[src/rtl/neg_pkg.sv]
// Shared types for the two's-complement completion stage (neg_increment_seq).
// Latency: n/a (types and constants only).
// Backpressure: n/a.
package neg_pkg;

  // Operand width of the datapath feeding the ALU subtract path.
  localparam int DATA_W = 64;

  typedef enum logic [1:0] {
    IDLE = 2'd0,
    BUSY = 2'd1,
    DONE = 2'd2
  } neg_state_t;

  typedef logic [DATA_W-1:0] word_t;

  // Legal slice widths: a power of two from 8 to 64 that tiles the operand.
  function automatic bit chunk_w_ok(input int w);
    return ((w == 8) || (w == 16) || (w == 32) || (w == 64)) && ((DATA_W % w) == 0);
  endfunction

endpackage

[src/rtl/neg_chunk_inc.sv]
// One slice of the sliced incrementer: sum = slice + cin, cout = carry out of the slice.
// Latency: combinational.
// Backpressure: none.
module neg_chunk_inc #(
  parameter int CHUNK_W = 16
) (
  input  logic [CHUNK_W-1:0] slice_i,
  input  logic               cin_i,
  output logic [CHUNK_W-1:0] sum_o,
  output logic               cout_o
);

  // Widen by one bit so the slice carry-out falls out of the add.
  assign {cout_o, sum_o} = {1'b0, slice_i} + {{CHUNK_W{1'b0}}, cin_i};

endmodule

[src/rtl/neg_increment_seq.sv]
// Adds the +1 carry-in to an inverted operand (~a) to form -a, CHUNK_W bits per cycle.
// Latency: NUM_CHUNKS cycles from accept to out_valid (early exit on carry kill when
//          NEG_EARLY_DONE_EN is defined). Backpressure: single operand in flight; in_ready
//          is low from accept until the cycle after the output handshake.
module neg_increment_seq
  import neg_pkg::*;
#(
  parameter int CHUNK_W = 16
) (
  input  logic              clk,
  input  logic              rst_n,
  input  logic              in_valid,
  output logic              in_ready,
  input  logic [DATA_W-1:0] in_data,
  input  logic              inc_en,
  output logic              out_valid,
  input  logic              out_ready,
  output logic [DATA_W-1:0] out_data,
  output logic              out_carry,
  output logic              out_ovf
);

  localparam int NUM_CHUNKS = DATA_W / CHUNK_W;
  localparam int IDX_W      = (NUM_CHUNKS > 1) ? $clog2(NUM_CHUNKS) : 1;
  localparam logic [IDX_W-1:0] LAST_IDX = IDX_W'(NUM_CHUNKS - 1);
  localparam logic [IDX_W-1:0] IDX_ONE  = IDX_W'(1);

  // Reject slice widths that do not tile the operand at elaboration time.
  if (!chunk_w_ok(CHUNK_W)) begin : g_bad_chunk_w
    $error("neg_increment_seq: CHUNK_W must be 8, 16, 32 or 64");
  end

  neg_state_t       state_q;
  word_t            acc_q;
  word_t            acc_d;
  logic             carry_q;
  logic [IDX_W-1:0] idx_q;
  logic             msb_q;
  logic             inc_q;
  logic             out_valid_q;
  logic             in_ready_q;
  logic             out_carry_q;
  logic             out_ovf_q;

  int               slice_base;
  logic [CHUNK_W-1:0] slice_in;
  logic [CHUNK_W-1:0] slice_sum;
  logic             slice_cout;
  logic             last_slice;
  logic             finish;

  // Select the slice currently being incremented.
  always_comb begin
    slice_base = int'(idx_q) * CHUNK_W;
    slice_in   = acc_q[slice_base +: CHUNK_W];
  end

  neg_chunk_inc #(
    .CHUNK_W (CHUNK_W)
  ) u_chunk_inc (
    .slice_i (slice_in),
    .cin_i   (carry_q),
    .sum_o   (slice_sum),
    .cout_o  (slice_cout)
  );

  // Next accumulator value: current slice replaced by its incremented form.
  always_comb begin
    acc_d = acc_q;
    acc_d[slice_base +: CHUNK_W] = slice_sum;
  end

  assign last_slice = (idx_q == LAST_IDX);

`ifdef NEG_EARLY_DONE_EN
  // Once the carry dies the upper slices are already final, so stop early.
  assign finish = last_slice | ~slice_cout;
`else
  assign finish = last_slice;
`endif

  // Control FSM plus datapath registers; all outputs come straight from flops.
  always_ff @(posedge clk or negedge rst_n) begin
    if (!rst_n) begin
      state_q     <= IDLE;
      acc_q       <= '0;
      carry_q     <= 1'b0;
      idx_q       <= '0;
      msb_q       <= 1'b0;
      inc_q       <= 1'b0;
      out_valid_q <= 1'b0;
      in_ready_q  <= 1'b1;
      out_carry_q <= 1'b0;
      out_ovf_q   <= 1'b0;
    end else begin
      case (state_q)
        IDLE: begin
          if (in_valid && in_ready_q) begin
            acc_q       <= in_data;
            carry_q     <= inc_en;
            idx_q       <= '0;
            msb_q       <= in_data[DATA_W-1];
            inc_q       <= inc_en;
            out_carry_q <= 1'b0;
            out_ovf_q   <= 1'b0;
            in_ready_q  <= 1'b0;
            state_q     <= BUSY;
          end
        end
        BUSY: begin
          acc_q   <= acc_d;
          carry_q <= slice_cout;
          idx_q   <= idx_q + IDX_ONE;
          if (finish) begin
            // Only the carry out of the top slice is a true carry out of bit 63.
            out_carry_q <= last_slice & slice_cout;
            out_ovf_q   <= inc_q & ~msb_q & acc_d[DATA_W-1];
            out_valid_q <= 1'b1;
            state_q     <= DONE;
          end
        end
        DONE: begin
          if (out_ready) begin
            out_valid_q <= 1'b0;
            in_ready_q  <= 1'b1;
            state_q     <= IDLE;
          end
        end
        default: begin
          out_valid_q <= 1'b0;
          in_ready_q  <= 1'b1;
          state_q     <= IDLE;
        end
      endcase
    end
  end

  assign in_ready  = in_ready_q;
  assign out_valid = out_valid_q;
  assign out_data  = acc_q;
  assign out_carry = out_carry_q;
  assign out_ovf   = out_ovf_q;

endmodule

[config.mk]
export PLATFORM = ihp-sg13g2
export DESIGN_NAME = neg_increment_seq
export DESIGN_NICKNAME = d
export VERILOG_FILES = /design/src/rtl/neg_pkg.sv /design/src/rtl/neg_chunk_inc.sv /design/src/rtl/neg_increment_seq.sv
export SDC_FILE = /design/constraint.sdc
export NUM_CORES = 1
export LEC_CHECK = 0
export BUFFER_PORTS_ARGS = -buffer_cell sg13g2_buf_2
export CAP_MARGIN = 20
export CORE_ASPECT_RATIO = 0.7
export CORE_MARGIN = 20
export CORE_UTILIZATION = 49
export DETAILED_ROUTE_END_ITERATION = 7
export MAX_ROUTING_LAYER = Metal4
export PLACE_DENSITY_LB_ADDON = 0.05
export SLEW_MARGIN = 5
export SYNTH_ARGS = -nofsm -noshare
export SYNTH_HDL_FRONTEND = slang
export SYNTH_SLANG_ARGS = --single-unit
[constraint.sdc]
create_clock -name clk -period 1.5 [get_ports clk]
set_clock_uncertainty 0.05 [all_clocks]
set_input_delay 0.075 -clock clk [delete_from_list [all_inputs] [get_ports clk]]
set_output_delay 0.075 -clock clk [all_outputs]
set_load 0.05 [all_outputs]
==> results of run 1 <==
## worst max-delay path, cell delays in order, from the launching register on
cell and delay (ns):
dfrbpq_2 0.20, buf_16 0.09, mux4_1 0.25, buf_1 0.10, nand4_1 0.13, buf_2 0.13, buf_4 0.09, nor4_2 0.12
xnor2_1 0.21, o21ai_1 0.11
## cell usage in the layout, fill, tap and decap left out, types with 3 or more instances in the layout
cell type      netlist  routed
xor2_1               3       3
buf_16               2      17
a21o_1               6       6
a22oi_1             64      64
nand2b_1             4       4
or4_1               22      22
nand2_2              2       3
dlygate4sd3_1        0      69
buf_2               17     165
nand3_1             27      27
nor2_1              10       9
buf_8                6      13
and2_1              21      21
mux4_1              17      17
nand2_1             18      17
a21oi_1              4       4
buf_4                7      14
dfrbpq_2             0      11
xnor2_1              8       8
buf_1               20      83
inv_1               12      17
nor4_2               0       3
nor2b_1             13      12
o21ai_1             70      70
dfrbpq_1            75      64
nand4_1             12      12
## worst min-delay path by stage
| stage | endpoint | cells after the start |
|---|---|---|
| 6_report | out_data[48]$_DFFE_PN0P_ | 2 |
| 5_1_grt | inc_q$_DFFE_PN0P_ | 1 |
| 4_1_cts | inc_q$_DFFE_PN0P_ | 1 |
| 3_5_place_dp | out_data[28]$_DFFE_PN0P_ | 3 |
| 3_3_place_gp | out_data[8]$_DFFE_PN0P_ | 3 |
| 2_1_floorplan | carry_q$_DFFE_PN0P_ | 0 |
## power by group through the flow
stage | clock, W | sequential, W | combinational [W]
6_report | 0.00240 | 0.00436 | 0.00524
5_1_grt | 0.00250 | 0.00443 | 0.00554
4_1_cts | 0.00241 | 0.00434 | 0.00511
3_5_place_dp | 0 | 0.00436 | 0.00483
3_3_place_gp | 0 | 0.00434 | 0.00478
2_1_floorplan | 0 | 0.00541 | 0.00227
## repair_timing
item | 4_1_cts | 5_1_grt
setup endpoints to repair | 34 | 55
pin swaps | 20 | 57
setup buffers | 13 | 9
cloned | 0 | 0
hold endpoints to repair | 71 | 0
resized for setup | 13 | 17
hold buffers | 69 | 0
## state kept, by name (all words and copies together), names as in the netlist
name,flops
state_q,2
in_ready,1
out_data,64
out_carry,1
idx_q,2
carry_q,1
out_ovf,1
inc_q,1
msb_q,1
out_valid,1
## cell usage after synthesis, types with 6 or more instances
cell | number | area (um2)
nand2_1 | 18 | 131
buf_2 | 17 | 154
nand3_1 | 27 | 245
nor2b_1 | 13 | 118
buf_1 | 20 | 145
xnor2_1 | 8 | 116
or4_1 | 22 | 319
a22oi_1 | 64 | 694
nand4_1 | 12 | 131
inv_1 | 12 | 65.3
o21ai_1 | 70 | 635
nor2_1 | 10 | 72.6
and2_1 | 21 | 191
buf_8 | 6 | 142
dfrbpq_1 | 75 | 3670
mux4_1 | 17 | 648
buf_4 | 7 | 102
a21o_1 | 6 | 76.2
## layer usage
layer,GRT usage,vias up
Metal3,0.196,199
Metal1,-,2414
Metal2,0.258,2361
Metal4,0.00296,0
Metal5,-,-
## through the flow
stage | setup WS, ns | instance area [um2] | total power [W]
floorplan | 0.00368 | 8130 | 0.00767
finish | -0.0940 | 12100 | 0.0120
CTS | -0.0597 | 11900 | 0.0119
global route | -0.151 | 12100 | 0.0125
detailed placement | -0.114 | 9710 | 0.00919
global placement | -0.0705 | 9710 | 0.00912
## layout make-up
cell class,count,area share
multi-input cells,319,0.313
flip-flops and latches,75,0.306
repair buffers,335,0.306
clock buffers,26,0.0674
inverters,12,0.00541
clock inverters,5,0.00225
## logic make-up after synthesis
logic type | count (synthesis) | share of synthesized area
flip-flops | 75 | 0.453
multiplexers | 17 | 0.0799
XOR/XNOR | 11 | 0.0197
buffers and inverters | 64 | 0.0861
AO/OA/AOI/OAI | 146 | 0.181
AND/OR/NAND/NOR | 145 | 0.180
==> results by stage, run 1 <==
Run status:
- The run finished, with violations left.
- The checks that failed: fanout limit, setup timing.

Place:
- The half-perimeter wire length after detailed placement is between 15 and 20 mm.
- The instance count after placement with tap cells included is 651.
- The last weighted congestion value of the routability-driven placer is 0.668.
- The count of buffers added on input and output ports is 136.

Power and ir drop:
- The share of total power dissipated in combinational logic is 0.437.
- The analysis attributes to net switching a power of 0.00442 W.
- The maximum VDD drop is 11.2 mV.
- Of the total power, the clock network draws 0.200.
- Of the total power, the share spent switching nets is 0.368.
- Cell internal power was estimated by the tool at 0.00759 W.
- The total power divided by cell area is 994 mW/mm2.
- The portion of total power attributed to sequential cells is 0.363.
- The static leakage is 343 nW.

CTS:
- Counting along the longest clock path gives a buffer depth of 2.
- The clock insertion delay at the later pin of the skew report is 0.30 ns.
- The clock tree from TritonCTS is done.
- The number of H-tree branching levels is 4.
- Counting every sink on the clock net gives 75.
- The cell chosen for the clock root is buf_8.
- Clock tree synthesis inserted a total of 17 buffers.
- The clock edge transition at the registers on the reported setup and hold paths is 0.03 ns.

Detailed routing:
- After detailed routing, the average wire length per cell comes to around 32 um.
- The detailed-routed wire length on Metal4 is 1.01 mm.
- For this run, the detailed router's first-pass iteration total came to 5.
- The top metal layer carrying routed signals is Metal4.
- After detailed routing, the number of remaining DRC violations is 0.
- For this block, the routed nets add up to roughly 25 mm of wire.
- The total via count in the routed design is 4974.
- The count of nets left with antenna violations after detail routing is 0.
- The Metal2 wire length is 12.0 mm.
- The mean number of vias per cell is roughly 6.4.
- In the detailed route, the total length drawn on Metal3 is between 10 and 15 mm.
- The number of DRC markers in iteration 0 is approximately 430.

Finish:
- At the end of the flow the core is filled with cells to 0.770.
- The number of antenna diodes is 0.
- The final layout contains 829 nets.
- Relative to the synthesized area, the layout overhead comes to 48.9%.
- The layout has 636 filler cells.
- Once layout is complete, the cells apart from fillers number 772.
- The register area is 0.00369 mm2.
- Of the cells placed in the final design, the portion with a size suffix greater than 1 is 0.301.
- Summing all multi-input logic gate instances after layout gives about 0.0038 mm2.

Timing:
- The transition at the pin with the smallest max-transition slack is 0.303 ns.
- Of the available clock period, the critical path in the final layout requires 1.06.
- The highest attainable clock frequency is 0.627 GHz.
- Setup violations remaining at the end of the flow were counted as 47.
- Setup repair after global routing could not meet its margin everywhere.
- The number of hold-slack violations in the final timing report was 0.
- The final max-slew violation count was 0.
- Summed over all failing endpoints, the final setup total negative slack is -1.87 ns.
- The worst relative slew slack is 0.879.
- The smallest setup slack after layout is -0.0940 ns.
- The max-fanout violation count is 1.
- Hold timing on the final database bottoms out at a slack of 0.258 ns.
- Subtracting the final worst setup slack from the clock period gives 1.59 ns.

Worst setup path:
- The critical path launch point is idx_q[0]$_DFFE_PN0P_.
- The capturing element of the worst setup path is out_data[56]$_DFFE_PN0P_.
- Data on the critical path is required at its endpoint by 1.62 ns.
- The kind of capture point of the worst setup path is a flip-flop.
- The depth of the most critical reg-to-reg path is 9.
- Setup slack on the worst reg-to-reg path comes out at -0.09 ns.
- The type of origin of the critical path is a flip-flop.
- The worst flop-to-flop path endpoint is out_data[56]$_DFFE_PN0P_.
- Of all nets on the critical path, the largest fanout is 8.
- The type of the setup path with the least slack is flip-flop to flip-flop.
- The source of the worst register-to-register timing path is idx_q[0]$_DFFE_PN0P_.
- At the worst endpoint, the arrival time is ~1.7 ns.

Die:
- During tapcell insertion the tool placed 0 well taps.
- The die covers between 0.02 and 0.03 mm2.
- The standard-cell row count is 27.
- In this run the count of I/O pins placed on the die edge is 137.
- The floorplan step defined a core boundary enclosing 0.0157 mm2.
- The vertical extent of the die is 148 um.
- The die extent in x is 194 um.
- The starting utilization of the core area is 0.518.

Worst hold path:
- The start point of the worst hold path is out_data[48]$_DFFE_PN0P_.
- The class of the tightest hold or removal check is flip-flop to flip-flop.

GRT:
- The overall global routing resource usage is 0.156.
- The global route total overflow is 0.
- The via count of the first global-routing pass was 5044.
- The wire length of the first global-routing pass is around 36 mm.
- The number of antenna violations at the first check in global routing is 0.
- Entering global routing, the biggest net connects 17 pins.

Yosys:
- After synthesis the netlist holds a flip-flop and latch count of 75.
- After synthesis the cells add up to 0.00811 mm2.
- After synthesis, the mean cell area works out to between 15 and 20 um2.
- Of the synthesized area, sequential elements account for 0.453.
- The net count of the mapped netlist is 527.
- The number of distinct library cells after synthesis is 32.
- Synthesis produced around 460 cells.
- The primary flip-flop cell chosen by synthesis mapping is dfrbpq_1.
- The synthesis warning total is 1.

Flow run:
- The number of maximum-capacitance violations is 0.
No activity file was read; power rests on OpenSTA's default activity.
==> run 2, diff against run 1 <==
Settings changed: GPL_TIMING_DRIVEN set to 0, SETUP_SLACK_MARGIN set to 0.15.
==> run 2 against run 1 <==
First-iteration DRC count rose by 36%; largest cell class is now non-clock buffers; via count grew 10%; sequential power about the same; the flow still finishes with violations (fanout limit, setup timing); sequential share of layout area fell by 2.6 points; largest power group unchanged; clock power increased by 2%; non-clock buffer count rose by 33; clock-buffer cell count grew 1.
==> results by stage, run 2 (synthesis gave the netlist of run 1 again) <==
Worst hold path:
- The start point of the worst hold path is in_data[50].
- The path with the worst hold slack has its endpoint at out_data[50]$_DFFE_PN0P_.
- The worst hold path stage count is 4 (+2).
- The worst hold path belongs to the class input pin to flip-flop.

Detailed routing:
- The detail-routed net length per standard cell was 36.7 um (+15%).
- The routed wire length on Metal3 came to 13.7 mm (+19%).
- The count of nets left with antenna violations after detail routing was 0 (unchanged).
- The DRC violation count after routing was 0 (unchanged).
- The detailed-routed wire length on Metal4 is 1.95 mm (+94%).
- The detailed-routing iteration count for the pre-antenna-repair pass came to 5 (unchanged).
- Routed signal wires occupy layers up through Metal4.
- The number of DRC markers in iteration 0 is 578 (+36%).
- The mean number of vias per cell was 6.79 (+5.4%).
- The total via count in the routed design is 5472 (+10%).
- The total wire length is 29.6 mm (+20%).
- The Metal2 wire length came to 13.9 mm (+16%).

Finish:
- The number of antenna diodes is 0 (unchanged).
- In the layout the commonest cells are buf_2, buf_1, o21ai_1.
- The area growth from synthesis to layout is 64.2%.
- The number of inserted filler cells in the final layout is 474 (-25%).
- The flip-flop count of the largest register after layout came to 64 (unchanged).
- The count of nets after finishing is 862 (+4.0%).
- The final standard cell count with taps included and fillers excluded is 806 (+4.4%).
- The most common cell after layout, fill and taps aside is buf_2.
- The area of combinational cells with multiple inputs is 0.00380 mm2 (+0.53%).
- The layout cell share with drive strength beyond 1 came to 0.370 (+0.0692).
- The register area is 0.00372 mm2 (+0.83%).
- The final core area utilization is 0.850 (+0.0794).

GRT:
- The via count of the first global-routing pass is 5458 (+8.2%).
- The pin count of the biggest net entering global routing was 17 (unchanged).
- The number of antenna violations at the first check in global routing is 0 (unchanged).
- The global route total overflow is 0 (unchanged).
- The wire length of the first global-routing pass is 41.6 mm (+15%).
- The overall global routing resource usage is 0.181 (+0.0255).

Power and ir drop:
- The total net switching power was 0.00476 W (+7.6%).
- The share of total power consumed by net switching came to 0.365 (-0.00258).
- The total power divided by cell area is 977 mW/mm2 (-1.7%).
- The static leakage is 315 nW (-8.4%).
- The maximum VDD drop was 21.2 mV (+89%).
- The portion of total power attributed to sequential cells was 0.335 (-0.028).
- The power consumption came to 0.0130 W (+8.4%).
- The internal power is 0.00826 W (+8.8%).
- The part of the power in the clock network was 0.188 (-0.012).
- The combinational share of power is 0.477 (+0.040).

Worst setup path:
- Among the stages of the critical path, the cell type that occurs most often is buf_16.
- The depth of the most critical reg-to-reg path is 12 (+3).
- The type of origin of the critical path is a flip-flop.
- In this run the critical register-to-register path is captured at out_data[43]$_DFFE_PN0P_.
- STA classifies the critical path endpoint as a flip-flop.
- The critical path arrival is 1.94 ns (+0.22 ns).
- The top fanout value on the critical path is 8 (unchanged).
- The setup slack of the most critical reg-to-reg path is -0.31 ns (-0.21 ns).
- The type of the setup path with the least slack is flip-flop to flip-flop.
- In this run the critical register-to-register path is launched from idx_q[0]$_DFFE_PN0P_.
- The cell with the largest stage delay on the worst path is mux4_1.
- The required time of the critical path was 1.64 ns (+0.02 ns).
- The signal on the critical path passes through buf_16 > buf_16 > buf_16 > mux4_1 > and4_1 > buf_1 > nand3_1 > buf_8 > buf_1 > buf_8 > or4_1 > nand3_1.
- The largest incremental delay on the critical path came to 0.24 ns (about the same).

CTS:
- The number of clock sinks is 75 (unchanged).
- The maximum number of buffers from clock root to sink was 2 (unchanged).
- The CTS buffer count is 17 (unchanged).
- The clock insertion delay at the later pin of the skew report is 0.31 ns (about the same).
- The number of H-tree branching levels was 4 (unchanged).
- The clock edge transition at the registers on the reported setup and hold paths is 0.03 ns (about the same).
- The clock tree from TritonCTS is done.
- The tree is rooted in a buf_8.

Run status:
- The run finished, with violations left.
- The final reports fail on fanout limit, setup timing.

Place:
- The half-perimeter wire length after detailed placement is 19.5 mm (+7.6%).
- The quantity of I/O buffers inserted on ports is 136 (unchanged).
- The instance count after placement with tap cells included is 637 (-2.2%).
- The last weighted congestion value of the routability-driven placer came to 0.670 (+0.21%).

Die:
- The die extent in x is 194 um (unchanged).
- The standard-cell row count is 27 (unchanged).
- The top-level I/O count came to 137 (unchanged).
- The vertical extent of the die is 148 um (unchanged).
- The starting utilization of the core area is 0.518 (unchanged).
- The core area is 0.0157 mm2 (unchanged).
- The total die area is 0.0286 mm2 (unchanged).
- The number of tap instances is 0 (unchanged).

Timing:
- The final cycle utilization of the critical path is 1.20 (+0.142).
- The highest attainable clock frequency is 0.553 GHz (-12%).
- The number of hold-slack violations in the final timing report is 0 (unchanged).
- The transition at the pin with the smallest max-transition slack is 0.349 ns (+0.0458 ns).
- The smallest setup slack after layout was -0.307 ns (-0.213 ns).
- The post-layout minimum cycle time is 1.81 ns (+0.213 ns).
- The max-fanout violation count is 1 (unchanged).
- The number of setup violations in the final report was 58 (+23%).
- The final max-slew violation count is 0 (unchanged).
- The total negative setup slack came to -12.19 ns (-10.31 ns).
- Setup repair after global routing could not meet its margin everywhere.
- The worst relative slew slack is 0.861 (-0.0183).

Flow run:
- The number of maximum-capacitance violations came to 0 (unchanged).
run 2: cell types whose count changed in the layout (fill, tap and decap cells not counted), sizes merged:
cell / before / now
buf: 292 / 329
dlygate4sd3: 69 / 66
run 2: how the worst max path moves through the flow:
stage,to,cells after the start,startpoint
detailed placement,out_data[4]$_DFFE_PN0P_,13,idx_q[0]$_DFFE_PN0P_
CTS,out_data[47]$_DFFE_PN0P_,11,idx_q[0]$_DFFE_PN0P_
floorplan,out_data[14]$_DFFE_PN0P_,9,idx_q[0]$_DFFE_PN0P_
finish,out_data[43]$_DFFE_PN0P_,12,idx_q[0]$_DFFE_PN0P_
global route,out_data[47]$_DFFE_PN0P_,11,idx_q[0]$_DFFE_PN0P_
global placement,out_carry$_DFFE_PN0P_,7,idx_q[0]$_DFFE_PN0P_
run 2: layout make-up:
| class | instances | share of cell area |
|---|---|---|
| timing repair buffer | 316 | 0.291 |
| multi-input combinational | 319 | 0.286 |
| sequential | 75 | 0.280 |
| buffer | 52 | 0.0749 |
| clock buffer | 27 | 0.0617 |
| inverter | 12 | 0.00504 |
| clock inverter | 5 | 0.00204 |
run 2: what timing repair did:
item                                    in CTS  in global routing
hold buffers                                66                  0
pin swaps                                   53                 26
hold endpoints to repair                    67                  0
endpoints found under the setup margin      72                 68
gates resized for setup                    139                  8
setup buffers                               57                 14
run 2: per-layer routing:
layer	up-vias	GRT usage
Metal4	0	0.00327
Metal2	2628	0.307
Metal1	2493	-
Metal5	-	-
Metal3	351	0.223
run 2: power groups by stage:
stage          Sequential, W  Combinational, W  Clock (W)
2_1_floorplan        0.00545           0.00230          0
3_3_place_gp         0.00431           0.00477          0
3_5_place_dp         0.00434           0.00493          0
4_1_cts              0.00432           0.00587    0.00242
5_1_grt              0.00443           0.00645    0.00252
6_report             0.00436           0.00620    0.00245
run 2: stage by stage:
| stage | setup WS (ns) | instance area [um2] | hold WS (ns) |
|---|---|---|---|
| after floorplan | 0.0707 | 8230 | 0.122 |
| after detailed placement | -0.957 | 9780 | 0.234 |
| after global routing | -0.392 | 13300 | 0.0245 |
| final | -0.307 | 13300 | 0.0305 |
| after global placement | -0.235 | 9460 | 0.230 |
| after CTS | -0.195 | 13200 | 0.0110 |
run 2: critical path, delay by kind of cell (launching register included):
| family | cells | cell delay, ns |
|---|---|---|
| buffers and inverters | 7 | 0.64 |
| and+or+nand+nor | 4 | 0.56 |
| muxes | 1 | 0.24 |
| DFF | 1 | 0.20 |
==> run 3, diff against run 2 <==
Settings changed: CORE_ASPECT_RATIO 0.7 to 0.6.
==> run 3 against run 2 <==
Worst setup slack got worse by 0.13 ns; the flow still finishes with violations (fanout limit, setup timing); sequential share of layout area fell by 0.76 points; cell area rose by 2.8%; routed wire length increased by 15%; highest routed layer unchanged; via count grew 9.0%; clock-buffer cell count is the same; global-route usage is 1.3 points higher; combinational power up 7.3%; clock power is essentially flat.
==> results by stage, run 3 (synthesis gave the netlist of run 1 again) <==
Detailed routing:
- The detailed-routing iteration count for the pre-antenna-repair pass is 5 (unchanged).
- The mean number of vias per cell came to 7.25 (+6.8%).
- The number of DRC markers in iteration 0 is 762 (+32%).
- The total wire length was 33.9 mm (+15%).
- The detail-routed net length per standard cell is 41.2 um (+12%).
- The total via count in the routed design is 5967 (+9.0%).
- The DRC violation count after routing is 0 (unchanged).
- The count of nets left with antenna violations after detail routing is 0 (unchanged).

CTS:
- The number of H-tree branching levels was 4 (unchanged).
- The CTS buffer count is 17 (unchanged).
- The maximum number of buffers from clock root to sink is 2 (unchanged).
- The clock tree from TritonCTS is done.
- The number of clock sinks is 75 (unchanged).
- Clock tree synthesis selected as its root buffer the cell buf_8.
- The clock insertion delay at the later pin of the skew report was 0.31 ns (about the same).
- The clock edge transition at the registers on the reported setup and hold paths was 0.03 ns (about the same).

Finish:
- The count of nets after finishing is 879 (+2.0%).
- The layout cell share with drive strength beyond 1 was 0.369 (about the same).
- The area of combinational cells with multiple inputs is 0.00382 mm2 (+0.33%).
- In the layout the commonest cells are buf_2, buf_1, o21ai_1.
- The library cell used most frequently in the layout, excluding fill and tap cells, is buf_2.
- From synthesis to final layout, the design area changed by 68.8%.
- The number of inserted filler cells in the final layout is 415 (-12%).
- The number of antenna diodes is 0 (unchanged).
- The final instance area came to 0.0137 mm2 (+2.8%).
- The flip-flop count of the largest register after layout is 64 (unchanged).
- The register area is 0.00372 mm2 (unchanged).

Worst setup path:
- The critical path is of the flip-flop to flip-flop type.
- The critical path goes through buf_16 > buf_16 > buf_16 > buf_1 > buf_8 > buf_16 > buf_16 > mux4_1 > buf_1 > nor4_2 > xnor2_1 > buf_2 > o21ai_1.
- The largest incremental delay on the critical path was 0.29 ns (+0.05 ns).
- The critical path arrival came to 2.05 ns (+0.11 ns).
- The kind of capture point of the worst setup path is a flip-flop.
- The required time of the critical path was 1.62 ns (-0.02 ns).
- The worst setup path is launched from a flip-flop.
- The top fanout value on the critical path is 8 (unchanged).
- The cell with the largest stage delay on the worst path is mux4_1.
- The most repeated library cell on the critical path is buf_16.

Timing:
- The max-fanout violation count is 1 (unchanged).
- The transition at the pin with the smallest max-transition slack was 0.313 ns (-0.0359 ns).
- The worst relative slew slack is 0.875 (+0.0143).
- The final cycle utilization of the critical path is 1.29 (+0.0845).
- The final max-slew violation count came to 0 (unchanged).
- The number of setup violations in the final report is 67 (+16%).
- The smallest setup slack after layout is -0.433 ns (-0.127 ns).
- The highest attainable clock frequency is 0.517 GHz (-6.6%).
- Setup repair after global routing could not meet its margin everywhere.
- The number of hold-slack violations in the final timing report is 0 (unchanged).
- The post-layout minimum cycle time is 1.93 ns (+0.127 ns).

GRT:
- The pin count of the biggest net entering global routing is 17 (unchanged).
- The Metal3 capacity usage during global routing is 0.246 (+0.0231).
- The global-route track usage on Metal2 was 0.316 (+0.00866).
- The via count of the first global-routing pass is 5616 (+2.9%).
- The number of antenna violations at the first check in global routing came to 0 (unchanged).
- The overall global routing resource usage is 0.195 (+0.0132).
- The most used routing layer is Metal2.
- The Metal4 usage is 0.00687 (+0.00359).
- The wire length of the first global-routing pass was 44.5 mm (+6.9%).
- The global route total overflow is 0 (unchanged).

Die:
- The standard-cell row count is 25 (-7.4%).
- The die extent in x was 206 um (+6.4%).
- The core area is 0.0156 mm2 (-0.17%).
- The top-level I/O count was 137 (unchanged).
- The vertical extent of the die was 140 um (-5.4%).
- The starting utilization of the core area is 0.518 (+0.000900).
- The total die area came to 0.0288 mm2 (+0.60%).
- The number of tap instances is 0 (unchanged).

Worst hold path:
- The class of the tightest hold or removal check is input pin to flip-flop.

Power and ir drop:
- The maximum VDD drop is 17.5 mV (-17%).
- The total power divided by cell area is 987 mW/mm2 (+1.1%).
- The static leakage is 304 nW (-3.2%).
- The power consumption is 0.0135 W (+3.9%).

Flow run:
- The number of maximum-capacitance violations is 0 (unchanged).

Place:
- The total placed instance area is 0.00978 mm2 (about the same).
- The half-perimeter wire length after detailed placement came to 20.6 mm (+5.7%).
- The quantity of I/O buffers inserted on ports is 136 (unchanged).
- The last weighted congestion value of the routability-driven placer came to 0.654 (-2.4%).

Run status:
- The checks that failed: fanout limit, setup timing.
- The run finished, with violations left.
## run 3: timing repair
item,4_1_cts,5_1_grt
endpoints found under the setup margin,72,68
gates resized for setup,140,23
hold endpoints to repair,65,2
pin swaps,47,34
hold buffers,65,2
setup buffers,58,28
## run 3: cell type report
type	count	area share
repair buffers	333	0.306
clock buffers	27	0.0600
multi-input cells	319	0.279
clock inverters	5	0.00199
inverters	12	0.00477
plain buffers	52	0.0763
flip-flops and latches	75	0.272
## run 3: path summary, 6_finish.rpt
check                                 startpoint                       end  slack [ns]  cells past startpoint
setup / recovery            idx_q[0]$_DFFE_PN0P_  out_data[24]$_DFFE_PN0P_       -0.43                     13
hold / removal                       in_data[50]  out_data[50]$_DFFE_PN0P_        0.04                      4
setup reg to reg            idx_q[0]$_DFFE_PN0P_  out_data[24]$_DFFE_PN0P_       -0.43                     13
hold reg to reg            out_carry$_DFFE_PN0P_     out_carry$_DFFE_PN0P_        0.24                      2
max in group asynchronous                  rst_n  out_data[36]$_DFFE_PN0P_        0.46                      5
min in group asynchronous                  rst_n  out_data[44]$_DFFE_PN0P_        0.08                      2
## run 3: per-stage QoR
stage                     setup WS, ns  hold WS (ns)  TNS, ns  std cells   util
after floorplan                 0.0707         0.122        0        458      -
after global placement          -0.200         0.227    -6.58        594  0.605
after detailed placement        -0.922         0.228   -51.03        638  0.625
after CTS                       -0.198       0.00179    -6.61        793  0.850
after global routing            -0.444        0.0338   -21.40        823  0.875
final                           -0.433        0.0395   -19.86        823  0.875
## run 3: critical path, delay by kind of cell, from the launching register on
| kind | cells | cell delay, ns |
|---|---|---|
| compound gates | 1 | 0.09 |
| xor+xnor | 1 | 0.15 |
| buf+inv | 9 | 0.81 |
| flops | 1 | 0.20 |
| mux | 1 | 0.29 |
| simple gates | 1 | 0.21 |
## run 3: where the power goes
part           switching, W  total (W)  internal, W
logic               0.00385    0.00665      0.00280
registers          0.000491    0.00441      0.00392
clock network      0.000782    0.00246      0.00168
## run 3: routing by layer
layer   routed length, um  up-vias
Metal3              16000      499
Metal1                  -     2521
Metal5                  0        -
Metal4               2810        0
Metal2              15100     2947
